**config.mk**
```make
export PLATFORM = ihp-sg13g2
export DESIGN_NAME = dsm_cic_decimator_flat
export DESIGN_NICKNAME = d
export VERILOG_FILES = /design/src/rtl/dsm_cic_decimator_if.sv /design/src/rtl/dsm_cic_decimator.sv /design/src/flat_wrapper.sv
export SDC_FILE = /design/constraint.sdc
export NUM_CORES = 1
export LEC_CHECK = 0
export BUFFER_PORTS_ARGS = -buffer_cell sg13g2_buf_1
export CORE_ASPECT_RATIO = 1.75
export CORE_UTILIZATION = 31
export CTS_BUF_LIST = sg13g2_buf_8
export CTS_CLUSTER_SIZE = 6
export DETAILED_ROUTE_END_ITERATION = 10
export PLACE_DENSITY = 0.49
export SYNTH_ARGS = -nofsm -noshare
export SYNTH_HDL_FRONTEND = slang
export SYNTH_SLANG_ARGS = --single-unit
```
**constraint.sdc**
```tcl
create_clock -name aclk -period 6.4 [get_ports aclk]
set_clock_uncertainty 0.05 [all_clocks]
set_input_delay 0.64 -clock aclk [delete_from_list [all_inputs] [get_ports aclk]]
set_output_delay 0.64 -clock aclk [all_outputs]
set_load 0.1 [all_outputs]
```
**src/rtl/dsm_cic_decimator_if.sv**
```systemverilog
// -----------------------------------------------------------------------------
// dsm_cic_decimator_if
// Generic AXI4-Stream style channel (tdata/tvalid/tready) used for both the
// 1-bit DSM input stream and the W-bit PCM output stream of the decimator.
//   W       : tdata width
//   master  : drives tdata/tvalid, receives tready
//   slave   : receives tdata/tvalid, drives tready
// -----------------------------------------------------------------------------
interface dsm_cic_decimator_if #(
   parameter int W = 1
);
   logic [W-1:0] tdata;
   logic         tvalid;
   logic         tready;

   modport master (output tdata, output tvalid, input  tready);
   modport slave  (input  tdata, input  tvalid, output tready);
endinterface

```
**src/rtl/dsm_cic_decimator.sv**
```systemverilog
// -----------------------------------------------------------------------------
// dsm_cic_decimator
// Recovers signed WIDTH-bit PCM samples from a 1-bit delta-sigma bitstream
// with a 3rd-order CIC (sinc^3) decimator, ratio R = 2**DECIM_LOG2, followed
// by power-of-two scaling and saturation.
// Ports:
//   aclk         clock
//   arst_n       synchronous active-low reset
//   s_axis_data  slave stream, 1-bit DSM input (1 = +1, 0 = -1)
//   m_axis_data  master stream, WIDTH-bit signed decimated sample
// -----------------------------------------------------------------------------
module dsm_cic_decimator #(
   parameter int WIDTH      = 16,
   parameter int DECIM_LOG2 = 6,
   parameter int ACC_W      = 3*DECIM_LOG2+2
) (
   input  logic                 aclk,
   input  logic                 arst_n,
   dsm_cic_decimator_if.slave   s_axis_data,
   dsm_cic_decimator_if.master  m_axis_data
);

   localparam int SHIFT = 3*DECIM_LOG2 - (WIDTH-1);
   localparam int EXT_W = ACC_W + WIDTH;

   localparam logic signed [EXT_W-1:0] Y_MAX = {{(EXT_W-WIDTH+1){1'b0}}, {(WIDTH-1){1'b1}}};
   localparam logic signed [EXT_W-1:0] Y_MIN = {{(EXT_W-WIDTH+1){1'b1}}, {(WIDTH-1){1'b0}}};

   typedef enum logic [1:0] {
      WARM0,
      WARM1,
      RUN
   } warm_t;

   warm_t                  state, state_nxt;
   logic                   load;

   logic [ACC_W-1:0]       i1, i2, i3;
   logic [ACC_W-1:0]       d1, d2, d3;
   logic [DECIM_LOG2-1:0]  cnt;

   logic                   cnt_last, accept, dec_event;
   logic [ACC_W-1:0]       x, i1_new, i2_new, i3_new;
   logic [ACC_W-1:0]       c1, c2, c3;
   logic signed [EXT_W-1:0] c3_ext, y_shift;
   logic [WIDTH-1:0]       y;

   assign cnt_last  = &cnt;
   // Only the window-closing bit needs the output register free.
   assign s_axis_data.tready = ~(m_axis_data.tvalid & ~m_axis_data.tready & cnt_last);
   assign accept    = s_axis_data.tvalid & s_axis_data.tready;
   assign dec_event = accept & cnt_last;

   assign x      = s_axis_data.tdata[0] ? ACC_W'(1) : '1;
   assign i1_new = i1 + x;
   assign i2_new = i2 + i1_new;
   assign i3_new = i3 + i2_new;

   assign c1 = i3_new - d1;
   assign c2 = c1 - d2;
   assign c3 = c2 - d3;

   assign c3_ext = {{WIDTH{c3[ACC_W-1]}}, c3};

   generate
      if (SHIFT >= 0) begin : g_shr
         assign y_shift = c3_ext >>> SHIFT;
      end else begin : g_shl
         assign y_shift = c3_ext <<< (-SHIFT);
      end
   endgenerate

   always_comb begin
      y = y_shift[WIDTH-1:0];
      if (y_shift > Y_MAX) begin
         y = Y_MAX[WIDTH-1:0];
      end else if (y_shift < Y_MIN) begin
         y = Y_MIN[WIDTH-1:0];
      end
   end

   // Warm-up: the first two decimation events only prime the comb delays.
   always_ff @(posedge aclk) begin
      if (!arst_n) begin
         state <= WARM0;
      end else begin
         state <= state_nxt;
      end
   end

   always_comb begin
      state_nxt = state;
      load      = 1'b0;
      case (state)
         WARM0: if (dec_event) state_nxt = WARM1;
         WARM1: if (dec_event) state_nxt = RUN;
         RUN:   load = dec_event;
         default: state_nxt = WARM0;
      endcase
   end

   always_ff @(posedge aclk) begin
      if (!arst_n) begin
         i1  <= '0;
         i2  <= '0;
         i3  <= '0;
         d1  <= '0;
         d2  <= '0;
         d3  <= '0;
         cnt <= '0;
      end else if (accept) begin
         i1  <= i1_new;
         i2  <= i2_new;
         i3  <= i3_new;
         cnt <= cnt + DECIM_LOG2'(1);
         if (dec_event) begin
            d1 <= i3_new;
            d2 <= c1;
            d3 <= c2;
         end
      end
   end

   always_ff @(posedge aclk) begin
      if (!arst_n) begin
         m_axis_data.tdata  <= '0;
         m_axis_data.tvalid <= 1'b0;
      end else if (load) begin
         m_axis_data.tdata  <= y;
         m_axis_data.tvalid <= 1'b1;
      end else if (m_axis_data.tready) begin
         m_axis_data.tvalid <= 1'b0;
      end
   end

endmodule

```
**src/flat_wrapper.sv**
```systemverilog
// flat-port wrapper written by rule: the top's interface ports become plain ports
module dsm_cic_decimator_flat 
#(
   parameter int WIDTH      = 16,
   parameter int DECIM_LOG2 = 6,
   parameter int ACC_W      = 3*DECIM_LOG2+2
)
  (aclk, arst_n, s_axis_data_tdata, s_axis_data_tvalid, s_axis_data_tready, m_axis_data_tdata, m_axis_data_tvalid, m_axis_data_tready);
  dsm_cic_decimator_if #(.W(1)) s_axis_data_i ();
  dsm_cic_decimator_if #(.W(WIDTH)) m_axis_data_i ();
  input  logic aclk;
  input  logic arst_n;
  input wire logic [$bits(s_axis_data_i.tdata)-1:0] s_axis_data_tdata;
  input wire logic [$bits(s_axis_data_i.tvalid)-1:0] s_axis_data_tvalid;
  output wire logic [$bits(s_axis_data_i.tready)-1:0] s_axis_data_tready;
  output wire logic [$bits(m_axis_data_i.tdata)-1:0] m_axis_data_tdata;
  output wire logic [$bits(m_axis_data_i.tvalid)-1:0] m_axis_data_tvalid;
  input wire logic [$bits(m_axis_data_i.tready)-1:0] m_axis_data_tready;
  assign s_axis_data_i.tdata = s_axis_data_tdata;
  assign s_axis_data_i.tvalid = s_axis_data_tvalid;
  assign s_axis_data_tready = s_axis_data_i.tready;
  assign m_axis_data_tdata = m_axis_data_i.tdata;
  assign m_axis_data_tvalid = m_axis_data_i.tvalid;
  assign m_axis_data_i.tready = m_axis_data_tready;
  dsm_cic_decimator #(.WIDTH(WIDTH), .DECIM_LOG2(DECIM_LOG2), .ACC_W(ACC_W)) u_core (.aclk(aclk), .arst_n(arst_n), .s_axis_data(s_axis_data_i), .m_axis_data(m_axis_data_i));
endmodule
```
After elaboration in Yosys (flattened, before gate mapping):

Index checks and enable logic that the tools add are counted.
W data, S select, Z words.

* $add $sub $neg: 7
* reduce and logical (&&, ||, !) cells: 5
* $lt $le $gt $ge: 2
* bitwise operators: 7
* equal/unequal tests: 4
* multiplexer cells: 9

Operators with widths (count)
* $add A20 B20 Y20: 3
* $sub A20 B20 Y20: 3
* $mux W16: 2
* $mux W20: 1
* $gt A17 B16 Y1 const B: 1
* $lt A17 B16 Y1 const B: 1
* $add A6 B1 Y6 const B: 1
* $pmux W2 S3: 1
* $reduce_and A6 Y1: 1
* $and A1 B1 Y1: 4
* $mux W2: 2
* $ne A2 B1 Y1 const B: 2
* $mux W1: 3
* $not A1 Y1: 3
* $reduce_and A3 Y1: 1
* $eq A2 B1 Y1 const B: 1
* $eq A2 B2 Y1 const B: 1
* $logic_not A2 Y1: 1
* $reduce_and A2 Y1: 1
* $reduce_bool A2 Y1: 1

* word-level logic and storage cells: 44
* flip-flop bits (word level): 145

Logic depth before layout (Yosys ltp):

Gate-level depths: netlist of run 1.

* word-level depth: 10
* gate-level depth with buffers: 47
* gate-level depth less buffers: 28

Least setup slack after synthesis of run 1:

No wires, ideal clock.

* kind: input-to-reg
* start: input port s_axis_data_tdata
* end: register, netlist name u_core.m_axis_data.tdata[10]
* buffers on the path: 17
* stages on the path: 45
* path slack: 0.613 ns
* arrival: 5.599 ns
* setup time: 0.138 ns
* path through: buf_16 -> and3_2 -> buf_8 -> or3_1 -> buf_2 -> a22oi_1 -> a221oi_1 -> buf_2 -> a221oi_1 -> buf_4 -> buf_16 -> mux2_1 -> or4_1 -> buf_4 -> and3_2 -> buf_4 -> nor2_2 -> o21ai_1 -> [... 9 more ...] -> a221oi_1 -> buf_4 -> or3_1 -> buf_4 -> a221oi_1 -> buf_4 -> a221oi_1 -> a221oi_1 -> nor4_2 -> xnor2_1 -> nand3_1 -> nand3_1 -> nor3_2 -> mux2_2 -> nand3_1 -> buf_4 -> buf_16 -> a221oi_1

* word-level cells in the longest chain between the ends: 10

Ends and longest elaborated chain
* start: declaration: RTL line flat_wrapper.sv:13 `input wire logic [$bits(s_axis_data_i.tdata)-1:0] s_axis_data_tdata;`
* $mux W20 (*): RTL line dsm_cic_decimator.sv:54 `assign x = s_axis_data.tdata[0] ? ACC_W'(1) : '1;`
* $add A20 B20 Y20 (*): RTL line dsm_cic_decimator.sv:55 `assign i1_new = i1 + x;`
* $add A20 B20 Y20 (*): RTL line dsm_cic_decimator.sv:56 `assign i2_new = i2 + i1_new;`
* $add A20 B20 Y20 (*): RTL line dsm_cic_decimator.sv:57 `assign i3_new = i3 + i2_new;`
* $sub A20 B20 Y20 (*): RTL line dsm_cic_decimator.sv:59 `assign c1 = i3_new - d1;`
* $sub A20 B20 Y20 (*): RTL line dsm_cic_decimator.sv:60 `assign c2 = c1 - d2;`
* $sub A20 B20 Y20 (*): RTL line dsm_cic_decimator.sv:61 `assign c3 = c2 - d3;`
* $lt A17 B16 Y1: RTL line dsm_cic_decimator.sv:77 `end else if (y_shift < Y_MIN) begin`
* $mux W16: RTL line dsm_cic_decimator.sv:77
* $mux W16 (*): RTL line dsm_cic_decimator.sv:75 `if (y_shift > Y_MAX) begin`

Every way passes the cells marked *; elsewhere a longest branch is shown, timed or not.
A chain may end at the register's enable or synchronous reset.

Final worst setup path of run 1:

* start: input port s_axis_data_tdata
* end: register, netlist name u_core.m_axis_data.tdata[0]

* word-level cells in the longest chain between the ends: 10

Ends and longest elaborated chain (RTL line)
* $mux W20 (*): dsm_cic_decimator.sv:54
* $add A20 B20 Y20 (*): dsm_cic_decimator.sv:55
* $add A20 B20 Y20 (*): dsm_cic_decimator.sv:56
* $add A20 B20 Y20 (*): dsm_cic_decimator.sv:57
* $sub A20 B20 Y20 (*): dsm_cic_decimator.sv:59
* $sub A20 B20 Y20 (*): dsm_cic_decimator.sv:60
* $sub A20 B20 Y20 (*): dsm_cic_decimator.sv:61
* $lt A17 B16 Y1: dsm_cic_decimator.sv:77
* $mux W16: dsm_cic_decimator.sv:77
* $mux W16 (*): dsm_cic_decimator.sv:75

Marked as above.

==> results.ini, run 1 <==
[status]
status=finished with violations
violations=fanout limit

[setup_path]
end_kind=register
regToRegStartpoint=u_core.i1[1]$_SDFFE_PN0P_
path_common_cell=a221oi_1
required_ns=6.54
path_class=input pin to register
max_stage_delay_ns=0.25
crit_slowest_cell=or4_1
cp.arrival_ns=6.09
crit_fanout=8
r2r-end=u_core.m_axis_data.tdata[0]$_SDFFE_PN0P_
crit_start=s_axis_data_tdata
reg2reg_slack_ns=0.50
crit_path_start_kind=input pin
reg2reg_depth=36
worstSetupEndpoint=u_core.m_axis_data.tdata[0]$_SDFFE_PN0P_

[sta]
setup_violations=0
timing.fmax_mhz=168
finalSetupTns_ns=0
period_share_pct=93.0
maxSlewViolCount=0
tightest_slew_ns=0.669
drv_fanout=1
min_period_ns=5.95
slew_headroom_pct=73.3
finalHoldViolations=0
fin_ws_ns=0.450

[place]
gp_congestion=0.436
place_ws_ns=-0.111
dp.cells=1939
portBuffers=22
hpwlAfterDp_um=34300

[power]
finalPower_w=0.00432
p_leak_nw=3360
seq_power_share_pct=32.4
swShare_pct=35.9
power_frac_comb_pct=46.9
switchingPower_w=0.00155
power_density_nw_per_um2=167
p_int_w=0.00277
max-vdd-ir-drop_uv=1880
pwr-share-clk_pct=20.6

[logic_synthesis]
yosys-top-cells-area=dfrbpq_1, xnor2_1, nor2_1, a21oi_1, buf_1
yosys-top-cells-count=nor2_1, a21oi_1, buf_1, xnor2_1, nand2_1
synth.avg_cell_area_um2=12.9
ys.warnings.count=1
synth_cell_types=41
ys_ff_latch=145
yosysTopAreaCell=dfrbpq_1
synth_area_um2=24500
synth.most_common_cell=nor2_1
syn_inst=1896
synthDominantCellAreaShare_pct=28.9
yosysSeqAreaShare_pct=28.9
synth_flop_cell=dfrbpq_1

[cts]
numCtsBuffers=49
cts_root_buffer=buf_8
clk_latency_ns=0.32
htree_levels=5
clk_path_buf_depth=3
cts_tree=done
cts_sinks=145
cts.clk_slew.worst_paths_ns=0.02

[detailed_routing]
top_layer=Metal5
wl_per_cell_um=21.4
wl_metal4_um=1330
metal2_length_um=26400
first_pass_iters=5
via_per_inst=5.88
ant_nets=0
drcViolationCount=0
finalWirelength_um=43800
metal3WireLength_um=16100
drt_iter0_drc=760
via_count=12000

[final_layout]
fin_nets=2041
final_cells=2049
drive_gt1_share_pct=5.17
fillerInstances=5374
multi_input_area_um2=14700
syn_to_final_growth_pct=5.54
regArea_um2=7100
antennaDiodeCount=0
post-route-util_pct=33.0

[floorplanning]
die_x_um=248
io_pins=23
core_region_area_um2=78600
dieHeight_um=407
nWellTaps=0
design.die.area_um2=101000
rows=98
initial_utilization_pct=31.2

[global_routing]
grt_max_degree=17
grt_antenna_before_repair=0
grt_pass1_wl_um=71600
grt_usage_pct=5.83
first_global_vias=11800
grt_overflow=0

[min_path]
min-delay-start=u_core.state[1]$_SDFFE_PN0P_
hold_path_depth=1
hold_class=register to register

[flow_run]
maxCapViolCount=0

## per-stage QoR
step / hold WS [ns] / instance area, um^2
6_report: 0.229 / 25900
5_1_grt: 0.240 / 25900
4_1_cts: 0.223 / 25500
3_5_place_dp: 0.215 / 24300
3_3_place_gp: 0.204 / 24300
2_1_floorplan: 0.196 / 25600
## state kept, by name (all words and copies together), names as in the netlist
register	count
u_core.m_axis_data.tvalid	1
u_core.i3	20
u_core.state	2
u_core.i1	20
u_core.d3	20
u_core.d2	20
u_core.m_axis_data.tdata	16
u_core.i2	20
u_core.cnt	6
u_core.d1	20
## worst max-delay path: cells and delay by family
family          cells  cell delay (ns)
xor+xnor            2             0.39
mux                 3             0.60
simple gates        9             1.32
buf+inv             9             1.13
compound gates     14             1.98
## layout by cell type, fill, tap and decap left out, drive strengths merged
cell    count
nand4      36
and4       17
and3       24
nand3      67
a21oi     180
a221oi     45
o21ai      98
dfrbpq    145
inv        81
tiehi     145
nor3       61
nor2b       9
or3        23
a21o       27
nand2     161
nor2      270
xnor2     163
and2       52
nand2b     28
or4        16
buf       249
a22oi      23
mux2       26
xor2       49
nand3b     10
or2        25
nor4       19
## metal layers
metal   global-route usage [%]  vias to the layer above
Metal2                    16.3                     5258
Metal3                    7.77                      196
Metal1                       -                     6586
Metal5                       0                        -
Metal4                   0.176                        2
## worst min-delay path by stage
| stage | endpoint | slack [ns] |
|---|---|---|
| detailed placement | u_core.state[0]$_SDFFE_PN0P_ | 0.21 |
| floorplan | u_core.state[0]$_SDFFE_PN0P_ | 0.20 |
| finish | u_core.state[0]$_SDFFE_PN0P_ | 0.23 |
| global route | u_core.state[0]$_SDFFE_PN0P_ | 0.24 |
| global placement | u_core.state[0]$_SDFFE_PN0P_ | 0.20 |
| CTS | u_core.state[0]$_SDFFE_PN0P_ | 0.22 |
## what timing repair did
action	CTS	global route
hold buffers	0	0
gates resized for setup	0	8
setup buffers	0	46
setup endpoints to repair	0	15
## layout make-up
cell class / count / area share (%)
clock buffer: 49 / 4.46
clock inverter: 15 / 0.315
inverter: 66 / 1.39
multi-input combinational: 1429 / 56.6
sequential: 145 / 27.4
tie: 145 / 4.06
timing repair buffer: 200 / 5.78
## cells by family (layout without fill, tap and decap cells)
logic type / Yosys count / in the layout / synth area share [%]
buffers and inverters: 321 / 330 / 11.4
flip-flops: 145 / 145 / 28.9
XOR/XNOR: 212 / 212 / 12.5
other: 1 / 145 / 0.0296
AO/OA/AOI/OAI: 373 / 373 / 15.6
AND/OR/NAND/NOR: 818 / 818 / 29.6
multiplexers: 26 / 26 / 1.94
## power groups by stage
stage / Combinational, W / Sequential, W / Clock (W)
global placement: 0.00191 / 0.00141 / 0
floorplan: 0.00184 / 0.00136 / 0
CTS: 0.00195 / 0.00140 / 0.000915
detailed placement: 0.00194 / 0.00141 / 0
global route: 0.00228 / 0.00141 / 0.000966
finish: 0.00203 / 0.00140 / 0.000891
(Power assumes the default switching activity.)
==> run 2: changes to the inputs <==
Settings changed: BUFFER_PORTS_ARGS -buffer_cell sg13g2_buf_1 to default, DONT_BUFFER_PORTS from default to 1.
==> results.ini, run 2 (synthesis gave the netlist of run 1 again) <==
[setup_path]
end_kind=register  ; unchanged
reg2reg_slack_ns=0.52  ; was 0.50 ns
crit_path_start_kind=register  ; was input pin
cp.arrival_ns=6.00  ; was 6.09 ns
required_ns=6.52  ; was 6.54 ns
path_class=register to register  ; was input pin to register
crit_slowest_cell=or4_1  ; unchanged
worst-path-buf-inv=9  ; unchanged
crit_fanout=8  ; unchanged
crit_family=compound AO/OA/AOI/OAI gates  ; unchanged
path_common_cell=a221oi_1  ; unchanged
max_stage_delay_ns=0.31  ; was 0.25 ns

[sta]
slew_headroom_pct=81.3  ; was 73.3%
maxSlewViolCount=0  ; unchanged
timing.fmax_mhz=170  ; was 168 MHz
finalHoldViolations=0  ; unchanged
tightest_slew_ns=0.469  ; was 0.669 ns
setup_violations=0  ; unchanged
hold_slack_ns=0.219  ; was 0.229 ns
drv_fanout=1  ; unchanged
period_share_pct=91.8  ; was 93.0%
min_period_ns=5.88  ; was 5.95 ns

[cts]
cts_sinks=145  ; unchanged
clk_path_buf_depth=3  ; unchanged
cts.clk_slew.worst_paths_ns=0.03  ; was 0.02 ns
htree_levels=5  ; unchanged
clk_latency_ns=0.32  ; about the same
cts_root_buffer=buf_8  ; unchanged
cts_tree=done  ; unchanged
numCtsBuffers=49  ; unchanged
cts_hold_buffers=0  ; unchanged

[global_routing]
grt_usage_pct=5.69  ; was 5.83%
grt_pass1_wl_um=69900  ; was 71,600 um
top_usage_layer=Metal2  ; unchanged
grt_max_degree=21  ; was 17
gr-usage-metal2_pct=16.2  ; was 16.3%
use_metal4_pct=0  ; was 0.176%
grt_antenna_before_repair=0  ; unchanged
first_global_vias=11500  ; was 11,800
use_metal3_pct=7.50  ; was 7.77%
grt_overflow=0  ; unchanged

[floorplanning]
design.die.area_um2=101000  ; unchanged
core_region_area_um2=78600  ; unchanged
die_x_um=248  ; unchanged
io_pins=23  ; unchanged
initial_utilization_pct=31.2  ; unchanged
rows=98  ; unchanged
dieHeight_um=407  ; unchanged
nWellTaps=0  ; unchanged

[final_layout]
antennaDiodeCount=0  ; unchanged
fin_nets=1989  ; was 2,041
drive_gt1_share_pct=5.56  ; was 5.17%
layout_commonest_cell=nor2_1  ; unchanged
post-route-util_pct=32.6  ; was 33.0%
final_cell_mix=nor2_1, a21oi_1, xnor2_1, nand2_1  ; was nor2_1, buf_1, a21oi_1, xnor2_1, nand2_1
syn_to_final_growth_pct=4.29  ; was 5.54%

[detailed_routing]
finalWirelength_um=42900  ; was 43,800 um
wl_per_cell_um=21.5  ; was 21.4 um
drcViolationCount=0  ; unchanged
via_per_inst=5.93  ; was 5.88
drt_iter0_drc=615  ; was 760
first_pass_iters=4  ; was 5
ant_nets=0  ; unchanged
via_count=11800  ; was 12,000

[place]
hpwlAfterDp_um=33600  ; was 34,300 um
gp_congestion=0.437  ; was 0.436
portBuffers=0  ; was 22

[status]
violations=fanout limit  ; unchanged
status=finished with violations  ; unchanged

[power]
p_leak_nw=3390  ; was 3360 nW
power_density_nw_per_um2=168  ; was 167 nW/um^2
max-vdd-ir-drop_uv=2750  ; was 1880 uV

[flow_run]
maxCapViolCount=0  ; unchanged

[min_path]
hold_class=register to register  ; unchanged

run 2: area by class of cell:
| type | instances | area (um^2) |
|---|---|---|
| clock inverters | 15 | 81.6 |
| fillers | 5336 | 53000 |
| multi-input cells | 1429 | 14700 |
| repair buffers | 148 | 1200 |
| clock buffers | 49 | 1160 |
| inverters | 66 | 361 |
| tie cells | 145 | 1050 |
| flip-flops and latches | 145 | 7100 |
run 2: path summary, 6_finish.rpt:
path	startpoint	endpoint	depth (start not counted)
max	u_core.i1[0]$_SDFFE_PN0P_	u_core.m_axis_data.tdata[14]$_SDFFE_PN0P_	37
min	u_core.state[1]$_SDFFE_PN0P_	u_core.state[0]$_SDFFE_PN0P_	1
min reg2reg	u_core.state[1]$_SDFFE_PN0P_	u_core.state[0]$_SDFFE_PN0P_	1
max reg2reg	u_core.i1[0]$_SDFFE_PN0P_	u_core.m_axis_data.tdata[14]$_SDFFE_PN0P_	37
run 2: metal layers:
layer,share of wire [%],vias to the layer above,wire length [um]
Metal5,0,-,0
Metal4,2.3,0,988
Metal3,36,159,15500
Metal2,62,5214,26400
Metal1,-,6473,-
run 2: where the power goes:
part,switching (W),internal (W)
sequential,0.0000646,0.00134
combinational,0.00115,0.000854
clock,0.000317,0.000567
total,0.00153,0.00276
run 2: what timing repair did:
| action | 4_1_cts | 5_1_grt |
|---|---|---|
| setup buffers | 0 | 39 |
| endpoints found under the setup margin | 0 | 16 |
| endpoints found under the hold margin | 0 | 0 |
| gates resized for setup | 0 | 2 |
run 2: worst reg2reg max path, delay by kind of cell, from the launching register on:
family,cells,stage delay (ns)
AOI/OAI and AO/OA,16,2.23
and+or+nand+nor,10,1.61
buffers and inverters,9,1.17
DFF,1,0.27
xor gates and xnor gates,1,0.25
muxes,1,0.15
run 2: through the flow:
step	instances	total power (W)	TNS (ns)	setup WS, ns	area (um^2)
2_1_floorplan	2040	0.00320	0	0.613	25600
3_3_place_gp	1894	0.00331	0	0.126	23900
3_5_place_dp	1894	0.00334	0	0.00942	23900
4_1_cts	1958	0.00424	0	0.272	25200
5_1_grt	1997	0.00462	-0.282	-0.0668	25600
6_report	1997	0.00429	0	0.523	25600
==> run 3: changes to the inputs <==
Settings changed: PLACE_DENSITY 0.49 to default.
==> results.ini, run 3 (synthesis gave the netlist of run 1 again) <==
[floorplanning]
io_pins=23  ; unchanged
rows=98  ; unchanged
initial_utilization_pct=31.2  ; unchanged
die_x_um=248  ; unchanged
core_region_area_um2=78600  ; unchanged
dieHeight_um=407  ; unchanged
nWellTaps=0  ; unchanged
design.die.area_um2=101000  ; unchanged

[sta]
period_share_pct=93.1  ; was 91.8%
maxSlewViolCount=0  ; unchanged
fin_ws_ns=0.439  ; was 0.523 ns
slew_headroom_pct=70.9  ; was 81.3%
min_period_ns=5.96  ; was 5.88 ns
setup_violations=0  ; unchanged
timing.fmax_mhz=168  ; was 170 MHz
tightest_slew_ns=0.730  ; was 0.469 ns
drv_fanout=1  ; unchanged
finalSetupTns_ns=0  ; unchanged
finalHoldViolations=0  ; unchanged

[place]
gp_congestion=0.441  ; was 0.437
place_ws_ns=-0.123  ; was 0.00942 ns
hpwlAfterDp_um=33300  ; was 33,600 um
portBuffers=0  ; unchanged

[flow_run]
maxCapViolCount=0  ; unchanged

[setup_path]
crit_slowest_cell=o21ai_1  ; was or4_1
crit_path_start_kind=input pin  ; was register
cp.arrival_ns=6.07  ; was 6.00 ns
max_stage_delay_ns=0.26  ; was 0.31 ns
end_kind=register  ; unchanged
crit_fanout=20  ; was 8
reg2reg_slack_ns=0.45  ; was 0.52 ns
required_ns=6.51  ; was 6.52 ns
path_common_cell=a221oi_1  ; unchanged
path_class=input pin to register  ; was register to register

[global_routing]
grt_max_degree=21  ; unchanged
grt_usage_pct=5.61  ; was 5.69%
grt_overflow=0  ; unchanged
grt_pass1_wl_um=70300  ; was 69,900 um
first_global_vias=11800  ; was 11,500
grt_antenna_before_repair=0  ; unchanged

[status]
status=finished with violations  ; unchanged
violations=fanout limit  ; unchanged

[detailed_routing]
metal2_length_um=26300  ; was 26,400 um
via_count=12300  ; was 11,800
metal3WireLength_um=14500  ; was 15,500 um
via_per_inst=6.17  ; was 5.93
drt_iter0_drc=782  ; was 615
first_pass_iters=5  ; was 4
wl_per_cell_um=21.5  ; about the same
ant_nets=0  ; unchanged
drcViolationCount=0  ; unchanged
wl_metal4_um=1840  ; was 988 um
finalWirelength_um=42700  ; was 42,900 um

[cts]
numCtsBuffers=49  ; unchanged
clk_path_buf_depth=3  ; unchanged
cts_root_buffer=buf_8  ; unchanged
htree_levels=5  ; unchanged
cts_tree=done  ; unchanged
cts.clk_slew.worst_paths_ns=0.03  ; about the same
clk_latency_ns=0.32  ; about the same
cts_sinks=145  ; unchanged

[final_layout]
layout_commonest_cell=nor2_1  ; unchanged
syn_to_final_growth_pct=3.88  ; was 4.29%
final_cell_mix=nor2_1, a21oi_1, xnor2_1, nand2_1  ; unchanged
antennaDiodeCount=0  ; unchanged
fin_nets=1981  ; was 1,989
drive_gt1_share_pct=5.48  ; was 5.56%
post-route-util_pct=32.4  ; was 32.6%

[min_path]
hold_class=register to register  ; unchanged

[power]
p_leak_nw=3400  ; was 3390 nW
power_density_nw_per_um2=170  ; was 168 nW/um^2
max-vdd-ir-drop_uv=2620  ; was 2750 uV

[run 3: changes by cell type in the layout (fill, tap and decap cells not counted)]
cell	previous run	this run
a21oi_2	9	10
buf_8	53	52
buf_1	125	118
nor4_1	10	12
buf_4	4	2
a21oi_1	171	170
buf_2	15	17
nor4_2	9	7
[run 3: worst max-delay path: cells and delay by family]
| kind | cells | cell delay, ns |
|---|---|---|
| simple gates | 8 | 1.11 |
| compound gates | 13 | 2.28 |
| mux | 3 | 0.54 |
| buf+inv | 7 | 0.94 |
| xor+xnor | 3 | 0.53 |
[run 3: routing by layer]
metal	track usage, %	up-vias	part of all wire, %
Metal5	0	-	0
Metal4	0.253	0	4.3
Metal3	6.78	308	34
Metal2	16.5	5500	62
Metal1	-	6465	-
[run 3: worst paths after layout]
path                            depth (start not counted)                                       end                    startpoint
worst max-delay path                                   34  u_core.m_axis_data.tdata[7]$_SDFFE_PN0P_             s_axis_data_tdata
worst min-delay path                                    1              u_core.state[0]$_SDFFE_PN0P_  u_core.state[1]$_SDFFE_PN0P_
worst max register to register                         36  u_core.m_axis_data.tdata[7]$_SDFFE_PN0P_     u_core.i1[0]$_SDFFE_PN0P_
worst min register to register                          1              u_core.state[0]$_SDFFE_PN0P_  u_core.state[1]$_SDFFE_PN0P_
[run 3: power breakdown]
group	switching, W	internal (W)
Sequential	0.0000673	0.00134
Clock	0.000318	0.000567
Combinational	0.00117	0.000862
[run 3: final cells by class]
| class | instances | area [um^2] |
|---|---|---|
| inverters | 66 | 361 |
| multi-input cells | 1429 | 14600 |
| clock buffers | 49 | 1160 |
| flip-flops and latches | 145 | 7100 |
| fillers | 5297 | 53100 |
| repair buffers | 140 | 1110 |
| clock inverters | 15 | 81.6 |
| tie cells | 145 | 1050 |
[run 3: repair_timing]
item,CTS,global route
gates resized for setup,0,1
setup buffers,0,47
hold buffers,0,0
endpoints found under the setup margin,0,16
[run 3: metrics by stage]
stage / instances / instance area (um^2) / hold WS (ns) / power (W)
2_1_floorplan: 2040 / 25600 / 0.196 / 0.00320
3_3_place_gp: 1878 / 23800 / 0.205 / 0.00324
3_5_place_dp: 1878 / 23800 / 0.213 / 0.00331
4_1_cts: 1942 / 25100 / 0.221 / 0.00421
5_1_grt: 1989 / 25500 / 0.236 / 0.00461
6_report: 1989 / 25500 / 0.220 / 0.00433
